[src/rtl/key_turn_arbiter.sv]
// Turn-based command arbiter for a two-player board game: merges the active
// player's key events into a single ready/valid command stream with undo history.
module key_turn_arbiter #(
  parameter int REPEAT_TICKS = 10,
  parameter int CNT_WIDTH    = 4
) (
  input  logic       clk,
  input  logic       rst_n,
  input  logic       tick_100hz,
  input  logic [3:0] red_s,
  input  logic [3:0] red_l,
  input  logic       red_sel,
  input  logic [3:0] blk_s,
  input  logic [3:0] blk_l,
  input  logic       blk_sel,
  input  logic       undo_req,
  input  logic       restart_req,
  input  logic       move_done,
  input  logic       cmd_ready,
  output logic       cmd_valid,
  output logic [2:0] cmd_op,
  output logic       cmd_player,
  output logic       turn,
  output logic [7:0] history_cnt
);

  typedef enum logic {
    IDLE  = 1'b0,
    ISSUE = 1'b1
  } state_t;

  localparam logic [2:0]           OP_SEL   = 3'd4;
  localparam logic [2:0]           OP_UNDO  = 3'd5;
  localparam logic [CNT_WIDTH-1:0] REP_LAST = CNT_WIDTH'(REPEAT_TICKS - 1);
  localparam logic [CNT_WIDTH-1:0] CNT_ONE  = CNT_WIDTH'(1);

  state_t               state_q, state_d;
  logic [2:0]           op_q, op_d;
  logic                 player_q, player_d;
  logic                 turn_q, turn_d;
  logic [7:0]           hist_q, hist_d;
  logic                 pend_q, pend_d;
  logic [CNT_WIDTH-1:0] rep_cnt_q, rep_cnt_d;
  logic [1:0]           rep_dir_q, rep_dir_d;
  logic                 rep_held_q, rep_held_d;

  logic [3:0] cur_s;
  logic [3:0] cur_l;
  logic       cur_sel;
  logic       any_l;
  logic [1:0] dir_now;
  logic       rep_fire;
  logic       ev_valid;
  logic [2:0] ev_op;
  logic       pend_eff;
  logic [7:0] hist_inc;
  logic [7:0] hist_dec;

  // Only the player whose turn it is can drive commands or auto-repeat.
  always_comb begin
    cur_s   = turn_q ? blk_s   : red_s;
    cur_l   = turn_q ? blk_l   : red_l;
    cur_sel = turn_q ? blk_sel : red_sel;
    any_l   = |cur_l;
    if (cur_l[0]) begin
      dir_now = 2'd0;
    end else if (cur_l[1]) begin
      dir_now = 2'd1;
    end else if (cur_l[2]) begin
      dir_now = 2'd2;
    end else begin
      dir_now = 2'd3;
    end
  end

  assign rep_fire = any_l && rep_held_q && (dir_now == rep_dir_q) &&
                    tick_100hz && (rep_cnt_q == REP_LAST);

  always_comb begin
    ev_valid = 1'b0;
    ev_op    = 3'd0;
    if (undo_req && (hist_q != 8'd0)) begin
      ev_valid = 1'b1;
      ev_op    = OP_UNDO;
    end else if (cur_sel) begin
      ev_valid = 1'b1;
      ev_op    = OP_SEL;
    end else if (cur_s[0]) begin
      ev_valid = 1'b1;
      ev_op    = 3'd0;
    end else if (cur_s[1]) begin
      ev_valid = 1'b1;
      ev_op    = 3'd1;
    end else if (cur_s[2]) begin
      ev_valid = 1'b1;
      ev_op    = 3'd2;
    end else if (cur_s[3]) begin
      ev_valid = 1'b1;
      ev_op    = 3'd3;
    end else if (rep_fire) begin
      ev_valid = 1'b1;
      ev_op    = {1'b0, dir_now};
    end
  end

  assign hist_inc = (hist_q == 8'hFF) ? hist_q : hist_q + 8'd1;
  assign hist_dec = (hist_q == 8'h00) ? hist_q : hist_q - 8'd1;
  // A move_done landing on the handshake edge itself counts as pending.
  assign pend_eff = pend_q | move_done;

  always_comb begin
    state_d  = state_q;
    op_d     = op_q;
    player_d = player_q;
    turn_d   = turn_q;
    hist_d   = hist_q;
    pend_d   = pend_q;

    if (state_q == IDLE) begin
      if (move_done) begin
        turn_d = ~turn_q;
        hist_d = hist_inc;
      end
      if (ev_valid) begin
        op_d     = ev_op;
        player_d = turn_q;
        state_d  = ISSUE;
      end
    end else begin
      if (cmd_ready) begin
        state_d = IDLE;
        pend_d  = 1'b0;
        // Undo and a deferred move cancel each other out.
        if (op_q == OP_UNDO) begin
          if (!pend_eff) begin
            turn_d = ~turn_q;
            hist_d = hist_dec;
          end
        end else if (pend_eff) begin
          turn_d = ~turn_q;
          hist_d = hist_inc;
        end
      end else if (move_done) begin
        pend_d = 1'b1;
      end
    end

    if (restart_req) begin
      state_d  = IDLE;
      op_d     = 3'd0;
      player_d = 1'b0;
      turn_d   = 1'b0;
      hist_d   = 8'd0;
      pend_d   = 1'b0;
    end
  end

  // Repeat timer restarts whenever the held direction or owner changes.
  always_comb begin
    rep_cnt_d  = rep_cnt_q;
    rep_dir_d  = rep_dir_q;
    rep_held_d = rep_held_q;
    if (restart_req || !any_l || (turn_d != turn_q)) begin
      rep_cnt_d  = '0;
      rep_held_d = 1'b0;
    end else if (!rep_held_q || (dir_now != rep_dir_q)) begin
      rep_cnt_d  = '0;
      rep_held_d = 1'b1;
      rep_dir_d  = dir_now;
    end else if (tick_100hz) begin
      rep_cnt_d = (rep_cnt_q == REP_LAST) ? '0 : rep_cnt_q + CNT_ONE;
    end
  end

  always_ff @(posedge clk or negedge rst_n) begin
    if (!rst_n) begin
      state_q    <= IDLE;
      op_q       <= 3'd0;
      player_q   <= 1'b0;
      turn_q     <= 1'b0;
      hist_q     <= 8'd0;
      pend_q     <= 1'b0;
      rep_cnt_q  <= '0;
      rep_dir_q  <= 2'd0;
      rep_held_q <= 1'b0;
    end else begin
      state_q    <= state_d;
      op_q       <= op_d;
      player_q   <= player_d;
      turn_q     <= turn_d;
      hist_q     <= hist_d;
      pend_q     <= pend_d;
      rep_cnt_q  <= rep_cnt_d;
      rep_dir_q  <= rep_dir_d;
      rep_held_q <= rep_held_d;
    end
  end

  assign cmd_valid   = (state_q == ISSUE);
  assign cmd_op      = op_q;
  assign cmd_player  = player_q;
  assign turn        = turn_q;
  assign history_cnt = hist_q;

endmodule

[config.mk]
export PLATFORM = ihp-sg13g2
export DESIGN_NAME = key_turn_arbiter
export DESIGN_NICKNAME = d
export VERILOG_FILES = /design/src/rtl/key_turn_arbiter.sv
export SDC_FILE = /design/constraint.sdc
export NUM_CORES = 1
export LEC_CHECK = 0
export BUFFER_PORTS_ARGS = -buffer_cell sg13g2_buf_4
export CAP_MARGIN = 10
export CELL_PAD_IN_SITES_DETAIL_PLACEMENT = 0
export CELL_PAD_IN_SITES_GLOBAL_PLACEMENT = 2
export CORE_MARGIN = 24
export CORE_UTILIZATION = 37
export DETAILED_ROUTE_END_ITERATION = 8
export GPL_TIMING_DRIVEN = 0
export PLACE_DENSITY_LB_ADDON = 0.1
export SYNTH_ARGS = -nofsm -noshare
export SYNTH_HDL_FRONTEND = slang
export SYNTH_SLANG_ARGS = --single-unit
export TNS_END_PERCENT = 5
[constraint.sdc]
create_clock -name clk -period 2.7 [get_ports clk]
set_input_delay 0.27 -clock clk [delete_from_list [all_inputs] [get_ports clk]]
set_output_delay 0.27 -clock clk [all_outputs]
set_load 0.05 [all_outputs]
==> summary.md, run 1 <==
| Metric | Value |
|---|---|
| Ant diodes | `0` |
| Post-DP HPWL | `5377 um` |
| Cell family with most CP delay | `simple AND/OR/NAND/NOR gates` |
| Total global-route track usage | `5.090%` |
| Core area | `approximately 7200 um2` |
| Max-cap viol count | `0` |
| PD cells | `230.1 nW/um2` |
| Final cell count without fillers | `256` |
| DR DRC count | `0` |
| Metal3 Usage GRT | `8.097%` |
| Total grt overflow | `0` |
| CTS root buffer | `buf_4` |
| Num tapcells | `0` |
| Hold slack | `between 0.2 and 0.3 ns` |
| Clk sinks | `22` |
| Routed Antenna Nets | `0` |
| Outcome | `complete, no violations` |
| Rows | `22` |
| DP Area | `about 3400 um2` |
| Critical path required time | `2.76 ns` |
| Post-CTS sizing | `0` |
| Gpl congestion | `0.4650` |
| Critical Path Slowest Stage Cell | `nor4_1` |
| Count of input and output buffers | `38` |
| Final number of setup-violating endpoints | `0` |
| Synthesized flop and latch total | `22` |
| Top cell type's share of synthesized area | `38.20%` |
| Nets@finish | `approximately 280` |
| Share of layout cells above drive strength 1 | `18.75%` |
| Final worst-path setup slack | `about 1.1 ns` |
| H-tree Lvls | `2` |
| Crit end category | `flip-flop` |
| Critical path, cell by cell | `buf_8 -> buf_1 -> nor4_1 -> a21oi_1 -> nor2_1 -> a21o_1 -> a221oi_1 -> nor3_1` |
| Crit path DAT | `about 1.6 ns` |
| Predominant post-synthesis flop cell | `dfrbpq_1` |
| Unrepaired setup endpoints after global routing | `false` |
| Critical path class | `reg2reg` |
| Layout Area Growth over Synthesis | `25.08%` |
| Num CTS Buffers | `5` |
| Clock Skews | `0.006248 ns` |
| Worst path bufs/invs | `2` |
| Post-Syn Nets | `226` |
| Final Instance Area | `3529 um2` |
| XOR/XNOR Fraction of Synth Area | `4.116%` |
| Drt wl/cell | `25.62 um` |
| Post-synthesis compound-gate area fraction | `19.87%` |
| CP startpoint kind | `flip-flop` |
| Reg clk slew, reported paths | `0.05 ns` |
| Pre-CTS setup slack | `1.151 ns` |
| Layout filler cell count | `464` |
| Largest net degree at the start of global routing | `9` |
| DRT iter0 DRCs | `87` |
| Detailed Route WL | `6559 um` |
| Initial Utilization | `39.05%` |
| Pins over their fanout limit | `0` |
| Max clock buf depth | `2` |
| Netlist Area Pre-Place | `2821 um2` |
| Synth Instances | `201` |
| Max-slew violation count | `0` |
| Inst Count DP | `249` |
| Ports | `39` |
| Clock Latency Late Sink | `0.19 ns` |
| Syn Area/Cell | `14.04 um2` |
| DIE AREA | `between 15000 and 20000 um2` |
| Post-CTS setup buffers | `0` |
| Metal4 usage | `0%` |
| Leakage power | `between 200 and 250 nW` |
| Worst Tran Pin Value | `about 0.44 ns` |
| Final worst path period need | `about 1.6 ns` |
| Fin. Hold Viols | `0` |
| Metal2 Track Usage GR | `~13%` |
| Vias/cell | `6.109` |
| Chip Height | `135.3 um` |
| CP peak stage delay | `0.29 ns` |
| Mux cell area share after synthesis | `2.573%` |
| Busiest grt layer | `Metal2` |
| Post-synthesis sequential area ratio | `38.20%` |
| Chip Width | `between 100 and 150 um` |
| First-pass detailed-route iteration total | `4` |
| Cell variety after synth | `29` |
| Largest family of logic cells by synthesized area | `simple AND/OR/NAND/NOR gates` |
| First-pass GRT wire length | `10410 um` |
| Crit share post-route | `57.83%` |
| Total number of vias | `1564` |
| Area contributors post-synth | `dfrbpq_1 (38%), a21oi_1 (7.7%), nor2_1 (6.7%)` |
| Critical Path Fanout Max | `8` |
| Initial antenna violation count | `0` |
| Hold Buf Count CTS | `0` |
| Worst-case vdd ir drop | `between 0.003 and 0.004 V` |
| Fmax | `approximately 640 MHz` |
| CTS tree | `done` |
| Max_slew headroom | `82.34%` |
| Setup TNS | `0 ns` |
| Vias in the first global route | `1636` |
| YS warnings | `1` |
| Simple-Gate Fraction of Synth Area | `31.06%` |
| Biggest area consumer among synthesized cells | `dfrbpq_1` |
| Worst hold path class | `in2reg` |
worst register-to-register path: cells and delay by family, from the launching register on:
family	cells	stage delay (ns)
flip-flops	1	0.20
AND/OR/NAND/NOR	3	0.55
buffers and inverters	2	0.21
AO/OA/AOI/OAI	3	0.47
report_power, final:
part / switching [mW] / internal, mW / total, mW
Sequential: 0.0123 / 0.467 / 0.479
Combinational: 0.103 / 0.0791 / 0.182
Clock: 0.0797 / 0.0707 / 0.151
Total: 0.195 / 0.617 / 0.812
flip-flops by register name, indices dropped and copies added (netlist names):
register and cells:
pend_q 1, cmd_player 1, rep_dir_q 2, cmd_op 3
history_cnt 8, rep_held_q 1, rep_cnt_q 4, turn 1
cmd_valid 1
routing by layer:
metal,up-vias,wire (um)
Metal1,848,-
Metal2,690,3607
Metal3,26,2843
Metal4,0,108
Metal5,-,0
cell families (layout without fill, tap and decap cells):
family                    Yosys count  in the layout
AOI/OAI and AO/OA                  57             57
xor gates and xnor gates            8              8
buffers and inverters              15             70
DFF                                22             22
muxes                               4              4
and+or+nand+nor                    95             95
path summary, 6_finish.rpt:
path / startpoint / end / slack [ns] / cells after the start
worst max-delay path: history_cnt[1] / cmd_op[0] / 1.14 / 8
worst min-delay path: tick_100hz / rep_cnt_q[0] / 0.27 / 3
worst max register to register: history_cnt[1] / cmd_op[0] / 1.14 / 8
worst min register to register: cmd_op[2] / cmd_op[2] / 0.32 / 2
max in group asynchronous: rst_n / cmd_op[0] / 1.98 / 3
min in group asynchronous: rst_n / history_cnt[3] / 0.40 / 2
cell usage in the layout (no fill, tap or decap):
cell	count
a221oi_1	1
xor2_1	2
buf_4	43
and2_1	4
inv_1	9
buf_2	3
nor2b_1	8
o21ai_1	19
buf_1	14
or4_1	1
xnor2_1	6
a22oi_1	5
mux2_1	4
nor3_1	10
a21oi_1	24
nand3_1	7
nand4_1	3
nand2b_1	5
a21o_1	8
and4_1	3
nand2_2	1
buf_8	1
nor4_1	6
or3_1	2
and3_1	4
nor2_1	26
nand3b_1	4
nand2_1	8
or2_1	3
dfrbpq_1	22
area by class of cell:
| cell class | count | area (um2) | area share, % |
|---|---|---|---|
| buffer | 8 | 79.83 | 2.262 |
| clock inverter | 2 | 10.89 | 0.3085 |
| timing repair buffer | 48 | 624.2 | 17.69 |
| sequential | 22 | 1078 | 30.54 |
| clock buffer | 5 | 72.58 | 2.057 |
| multi-input combinational | 164 | 1626 | 46.07 |
| inverter | 7 | 38.10 | 1.080 |
Yosys cell counts (5+ instances only):
| library cell | instances |
|---|---|
| inv_1 | 7 |
| nand2b_1 | 5 |
| nand3_1 | 7 |
| nor2_1 | 26 |
| a21o_1 | 8 |
| nand2_1 | 8 |
| xnor2_1 | 6 |
| nor4_1 | 6 |
| a21oi_1 | 24 |
| nor2b_1 | 8 |
| nor3_1 | 10 |
| o21ai_1 | 19 |
| a22oi_1 | 5 |
| dfrbpq_1 | 22 |
per-stage QoR:
step	power, mW	utilization [%]
5_1_grt	0.8522	48.84
2_1_floorplan	0.5967	-
6_report	0.8121	48.84
3_3_place_gp	0.6603	46.69
3_5_place_dp	0.6679	47.69
4_1_cts	0.8181	48.84
(Power assumes the default switching activity.)
==> run 2: changes to the inputs <==
Settings changed: ABC_AREA set to 1, CORE_UTILIZATION 37 to 33.
Clock period 2.7 ns to 1.58 ns, I/O delays scaled along.
==> run 2 against run 1 <==
Via count increased by 6.5%. Die area up 12%. Final cell count is 21% higher. Largest power group unchanged. First-iteration DRC count down 13%. Critical path type unchanged. Highest routed layer unchanged. Count of clock-buffer cells in the layout unchanged. Area after synthesis up 5.5%.
==> summary.md, run 2 <==
| Metric | Value |
|---|---|
| Worst-case vdd ir drop | `0.007692 V (+130%)` |
| First-pass detailed-route iteration total | `4 (unchanged)` |
| Core area | `8578 um2 (+19%)` |
| Reg clk slew, reported paths | `0.05 ns (about the same)` |
| H-tree Lvls | `2 (unchanged)` |
| Post-synthesis sequential area ratio | `36.22% (-2.0 points)` |
| Nets@finish | `334 (+19%)` |
| Ports | `39 (unchanged)` |
| Reg2reg path depth | `18 (+10)` |
| Unrepaired setup endpoints after global routing | `false` |
| DIE AREA | `20440 um2 (+12%)` |
| Max reg flops | `8 (unchanged)` |
| Leakage power | `311.9 nW (+28%)` |
| First-pass GRT wire length | `10370 um (-0.41%)` |
| Critical Path Fanout Max | `8 (unchanged)` |
| Critical path class | `reg2reg` |
| Clk sinks | `22 (unchanged)` |
| Predominant post-synthesis flop cell | `dfrbpq_1` |
| Most common cell after layout, fill and taps aside | `nand2_1` |
| Most common cell in the netlist | `nand2_1` |
| Commonest non-fill, non-tap cells in the layout | `nand2_1 (51), buf_4 (46), inv_1 (33)` |
| Syn Area/Cell | `12.20 um2 (-13%)` |
| Crit share post-route | `91.34% (+34 points)` |
| Clock Skews | `0.002482 ns (-0.003766 ns)` |
| Largest net degree at the start of global routing | `9 (unchanged)` |
| Total number of vias | `1666 (+6.5%)` |
| Routed Antenna Nets | `0 (unchanged)` |
| Vias in the first global route | `1765 (+7.9%)` |
| Pins over their fanout limit | `0 (unchanged)` |
| Post-Syn Nets | `269 (+19%)` |
| Chip Height | `143.0 um (+5.6%)` |
| Drt wl/cell | `21.17 um (-17%)` |
| Biggest area consumer among synthesized cells | `dfrbpq_1` |
| FF-to-FF setup slack | `0.14 ns (-1.00 ns)` |
| Worst Tran Pin Value | `0.2555 ns (-0.1873 ns)` |
| Final worst path period need | `1.443 ns (-0.1184 ns)` |
| Netlist Area Pre-Place | `2976 um2 (+5.5%)` |
| Synth Instances | `244 (+21%)` |
| Max-slew violation count | `0 (unchanged)` |
| Max_slew headroom | `89.81% (+7.5 points)` |
| Hold slack | `0.1525 ns (-0.1216 ns)` |
| Initial antenna violation count | `0 (unchanged)` |
| Most frequent cell on the critical path | `nand2_2` |
| PD cells | `467.0 nW/um2 (+100%)` |
| Vias/cell | `5.392 (-12%)` |
| Total global-route track usage | `4.570% (-0.52 points)` |
| DRT iter0 DRCs | `76 (-13%)` |
| Hold Buf Count CTS | `0 (unchanged)` |
| Max-cap viol count | `0 (unchanged)` |
| DR DRC count | `0 (unchanged)` |
| Num CTS Buffers | `5 (unchanged)` |
| Total grt overflow | `0 (unchanged)` |
| Ant diodes | `0 (unchanged)` |
| Post-DP HPWL | `5234 um (-2.7%)` |
| Layout Area Growth over Synthesis | `28.72%` |
| Gpl congestion | `0.4955 (+6.6%)` |
| Critical Path Slowest Stage Cell | `dfrbpq_2` |
| Top cell type's share of synthesized area | `36.22% (-2.0 points)` |
| Critical path required time | `1.66 ns (-1.10 ns)` |
| Critical path, cell by cell | `buf_8 -> buf_4 -> inv_4 -> buf_8 -> buf_4 -> nand2_2 -> nand2_2 -> nand2_2 -> nand2_2 -> nand2_1 -> nand2_1 -> nor3_2 -> nor2b_2 -> nand2_2 -> nand2_2 -> nand2_1 -> nand2_1 -> nand2_1` |
| Initial Utilization | `34.69% (-4.4 points)` |
| Num tapcells | `0 (unchanged)` |
| Synthesized flop and latch total | `22 (unchanged)` |
| Cell variety after synth | `28 (-3.4%)` |
| CTS tree | `done` |
| Fmax | `693.0 MHz (+8.2%)` |
| Final number of setup-violating endpoints | `0 (unchanged)` |
| Detailed Route WL | `6541 um (-0.27%)` |
| CP peak stage delay | `0.21 ns (-0.08 ns)` |
| Synth cell count leaders | `nand2_1 (58), inv_1 (32), nor2_1 (24), o21ai_1 (24), dfrbpq_1 (22)` |
| Clock Latency Late Sink | `0.19 ns (about the same)` |
| Rows | `24 (+9.1%)` |
| Fin. Hold Viols | `0 (unchanged)` |
| Count of input and output buffers | `37 (-2.6%)` |
| Crit path DAT | `1.52 ns (-0.10 ns)` |
| Max clock buf depth | `2 (unchanged)` |
| Area contributors post-synth | `dfrbpq_1 (36%), nand2_1 (14%), o21ai_1 (7.3%)` |
| Chip Width | `143.0 um (+5.6%)` |
| YS warnings | `1 (unchanged)` |
| Crit end category | `flip-flop` |
| Outcome | `complete, no violations` |
| Worst hold path class | `in2reg` |
| Share of layout cells above drive strength 1 | `25.57% (+6.8 points)` |
| Hold path depth | `3 (unchanged)` |
| Setup TNS | `0 ns (unchanged)` |
| CP startpoint kind | `flip-flop` |
| CTS root buffer | `buf_4` |
run 2: cell types whose count changed after synthesis, sizes merged, moves of 4 or more:
cell   before  now
a21o        8    1
a21oi      24   11
inv         7   34
nand2       9   63
nand3       7   18
nor2b       8    4
nor4        6    0
o21ai      19   24
run 2: cell families after synthesis:
family | Yosys count | share of synthesized area (%)
xor+xnor | 7 | 3.415
buf+inv | 39 | 9.025
compound gates | 39 | 12.19
simple gates | 135 | 37.93
mux | 2 | 1.220
flops | 22 | 36.22
run 2: where the power goes:
group	switching (mW)	total, mW	internal [mW]
Clock	0.133	0.254	0.121
Combinational	0.364	0.635	0.271
Sequential	0.0473	0.899	0.852
Total	0.545	1.79	1.24
run 2: final cells by class:
cell class | instances | area (um2)
fill | 574 | 4748
clock buffer | 5 | 72.58
inverter | 34 | 194.1
timing repair buffer | 58 | 714.9
clock inverter | 2 | 10.89
sequential | 22 | 1085
multi-input combinational | 183 | 1677
buffer | 5 | 76.20
run 2: stage by stage:
step	utilization [%]	worst slack (ns)	instances	cell area [um2]	power, mW
after global placement	40.95	-0.05488	281	3513	1.464
after detailed placement	41.62	-0.2940	289	3571	1.465
after CTS	43.21	0.004166	299	3707	1.745
after global routing	44.65	0.005556	309	3830	1.892
after floorplan	-	0.1394	244	2976	1.276
final	44.65	0.1369	309	3830	1.789
run 2: worst paths after layout:
kind                                  from        endpoint
worst max register to register        turn       cmd_op[1]
min in group asynchronous            rst_n  history_cnt[5]
worst min register to register      pend_q          pend_q
max in group asynchronous            rst_n       cmd_op[1]
worst min-delay path            tick_100hz    rep_cnt_q[3]
worst max-delay path                  turn       cmd_op[1]
run 2: per-layer routing:
layer / track usage [%] / wire, um / up-vias
Metal1: - / - / 931
Metal4: 0 / 67 / 0
Metal2: 10.29 / 3306 / 726
Metal3: 8.198 / 3168 / 9
Metal5: 0 / 0 / -
run 2: worst max-delay path: cells and delay by family, from the launching register on:
kind / cells / cell delay [ns]
buffers and inverters: 5 / 0.39
flip-flops: 1 / 0.21
AND/OR/NAND/NOR: 13 / 0.74
run 2: repair_timing:
item / in CTS / in global routing
setup buffers: 3 / 10
endpoints found under the setup margin: 16 / 15
pin swaps: 4 / 8
resized for setup: 6 / 17
==> run 3: changes to the inputs <==
Settings changed: GPL_TIMING_DRIVEN 0 to unset.
Clock period 1.58 ns to 1.4 ns, I/O delays scaled along.
==> run 3 against run 2 <==
Critical path depth is 9 lower. Register-to-register slack got worse by 0.04 ns. Critical path type unchanged. Largest cell class unchanged. Utilization about the same. Largest power group unchanged. First-iteration DRC count is 3.9% lower. Wire length rose by 3.3%.
==> summary.md, run 3 (same netlist as run 2, synthesis figures left out) <==
| Metric | Value |
|---|---|
| Outcome | `complete, no violations` |
| DP Area | `3640 um2 (+1.9%)` |
| Nets@finish | `341 (+2.1%)` |
| Post-DP HPWL | `5461 um (+4.4%)` |
| Layout filler cell count | `566 (-1.4%)` |
| Max reg flops | `8 (unchanged)` |
| First-pass GRT wire length | `10530 um (+1.6%)` |
| Max clock buf depth | `2 (unchanged)` |
| Crit share post-route | `92.80% (+1.5 points)` |
| DRT iter0 DRCs | `73 (-3.9%)` |
| Worst-case vdd ir drop | `0.005438 V (-29%)` |
| Count of input and output buffers | `38 (+2.7%)` |
| Core area | `8578 um2 (unchanged)` |
| Num CTS Buffers | `5 (unchanged)` |
| Routed Antenna Nets | `0 (unchanged)` |
| Final worst path period need | `1.299 ns (-0.1439 ns)` |
| Chip Width | `143.0 um (unchanged)` |
| First-pass detailed-route iteration total | `4 (unchanged)` |
| Layout Area Growth over Synthesis | `28.84% (about the same)` |
| Unrepaired setup endpoints after global routing | `true` |
| Critical path required time | `1.47 ns (-0.19 ns)` |
| Detailed Route WL | `6757 um (+3.3%)` |
| Total grt overflow | `0 (unchanged)` |
| Vias/cell | `5.388 (about the same)` |
| Total number of vias | `1708 (+2.5%)` |
| PD cells | `520.2 nW/um2 (+11%)` |
| Worst Tran Pin Value | `0.2426 ns (-0.01294 ns)` |
| Crit end category | `flip-flop` |
| Metal2 wire length | `3498 um (+5.8%)` |
| Overall power | `1.994 mW (+11%)` |
| Ant diodes | `0 (unchanged)` |
| Critical Path Fanout Max | `6 (-2)` |
| DIE AREA | `20440 um2 (unchanged)` |
| Metal4 WL | `26 um (-61%)` |
| Ports | `39 (unchanged)` |
| Max-slew violation count | `0 (unchanged)` |
| Initial antenna violation count | `0 (unchanged)` |
| Chip Height | `143.0 um (unchanged)` |
| Max_slew headroom | `90.33% (+0.52 points)` |
| Hold_sp | `tick_100hz` |
| Total global-route track usage | `4.600% (+0.030 points)` |
| Hold path depth | `3 (unchanged)` |
| Clk sinks | `22 (unchanged)` |
| Hold EP | `rep_cnt_q[3]` |
| FF-to-FF setup slack | `0.10 ns (-0.04 ns)` |
| Clock Skews | `0.006440 ns (+0.003958 ns)` |
| Clock Latency Late Sink | `0.19 ns (about the same)` |
| Rows | `24 (unchanged)` |
| Critical path class | `reg2reg` |
| Fmax | `769.7 MHz (+11%)` |
| Gpl congestion | `0.4973 (+0.36%)` |
| Largest net degree at the start of global routing | `9 (unchanged)` |
| Leakage power | `310.1 nW (-0.58%)` |
| Fin. Hold Viols | `0 (unchanged)` |
| Crit path DAT | `1.37 ns (-0.15 ns)` |
| Commonest non-fill, non-tap cells in the layout | `nand2_1 (53), buf_4 (44), inv_1 (34)` |
| Reg2reg path depth | `9 (-9)` |
| Share of layout cells above drive strength 1 | `22.71% (-2.9 points)` |
| DR DRC count | `0 (unchanged)` |
| Final Instance Area | `3834 um2 (about the same)` |
| CTS root buffer | `buf_4` |
| CTS tree | `done` |
| Reg2reg start | `history_cnt[0]` |
| Pins over their fanout limit | `0 (unchanged)` |
| Max-cap viol count | `0 (unchanged)` |
| CP startpoint kind | `flip-flop` |
| Reg clk slew, reported paths | `0.05 ns (about the same)` |
| Setup TNS | `0 ns (unchanged)` |
| Initial Utilization | `34.69% (unchanged)` |
| H-tree Lvls | `2 (unchanged)` |
| Worst hold path class | `in2reg` |
| DR WL Metal3 | `3232 um (+2.0%)` |
| Vias in the first global route | `1740 (-1.4%)` |
| Drt wl/cell | `21.32 um (+0.70%)` |
| R2R Path End | `history_cnt[1]` |
| Num tapcells | `0 (unchanged)` |
| Final number of setup-violating endpoints | `0 (unchanged)` |
| Most common cell after layout, fill and taps aside | `nand2_1` |
==> run 3: cell types whose count changed in the layout (fill, tap and decap cells not counted), sizes merged <==
cell	before	now
buf	68	76
==> run 3: cell type report <==
cell class              count  area (um2)  share of cell area [%]
multi-input cells         183        1669                   43.54
flip-flops and latches     22        1087                   28.35
repair buffers             70       794.7                   20.73
inverters                  34       192.3                   5.017
clock buffers               6       79.83                   2.082
clock inverters             2       10.89                  0.2840
==> run 3: worst max path at each step <==
| stage | from | end | slack [ns] | cells past startpoint |
|---|---|---|---|---|
| after floorplan | history_cnt[2] | history_cnt[7] | -0.01 | 9 |
| after global placement | history_cnt[1] | history_cnt[5] | -0.07 | 10 |
| after detailed placement | history_cnt[1] | history_cnt[5] | -0.06 | 10 |
| after CTS | history_cnt[1] | history_cnt[2] | 0.006 | 10 |
| after global routing | history_cnt[0] | cmd_op[1] | -0.03 | 10 |
| final | history_cnt[0] | history_cnt[1] | 0.10 | 9 |
==> run 3: power by group <==
| group | internal (mW) | switching, mW |
|---|---|---|
| combinational | 0.280 | 0.415 |
| sequential | 0.961 | 0.0449 |
| clock | 0.144 | 0.149 |
==> run 3: layer usage <==
layer   share of wire [%]  global-route usage (%)  vias up
Metal5                  0                       0        -
Metal1                  -                       -      943
Metal4               0.38                       0        0
Metal2                 52                   10.79      755
Metal3                 48                   7.917       10
==> run 3: critical path: stages (launching register included) <==
cell and delay (ns):
dfrbpq_2 0.20, nor2_2 0.08, nand3_1 0.15, nor3_2 0.11, nand3_1 0.10, buf_2 0.11
o21ai_1 0.11, nand2_2 0.11, buf_1 0.10, mux2_1 0.12
==> run 3: repair_timing <==
| item | in CTS | in global routing |
|---|---|---|
| gates cloned | 0 | 0 |
| hold buffers | 0 | 0 |
| resized for setup | 0 | 12 |
| hold endpoints to repair | 0 | 0 |
| setup buffers | 3 | 5 |
| setup endpoints to repair | 7 | 14 |
| pin swaps | 1 | 4 |
==> run 3: metrics by stage <==
stage,hold slack (ns),setup WS [ns],utilization [%],cells
finish,0.1294,0.1008,44.69,317
global route,0.1201,-0.02637,44.69,317
CTS,0.1211,0.006475,43.74,312
detailed placement,0.2827,-0.06203,42.43,301
global placement,0.2771,-0.07247,42.43,301
floorplan,0.2370,-0.01335,-,244
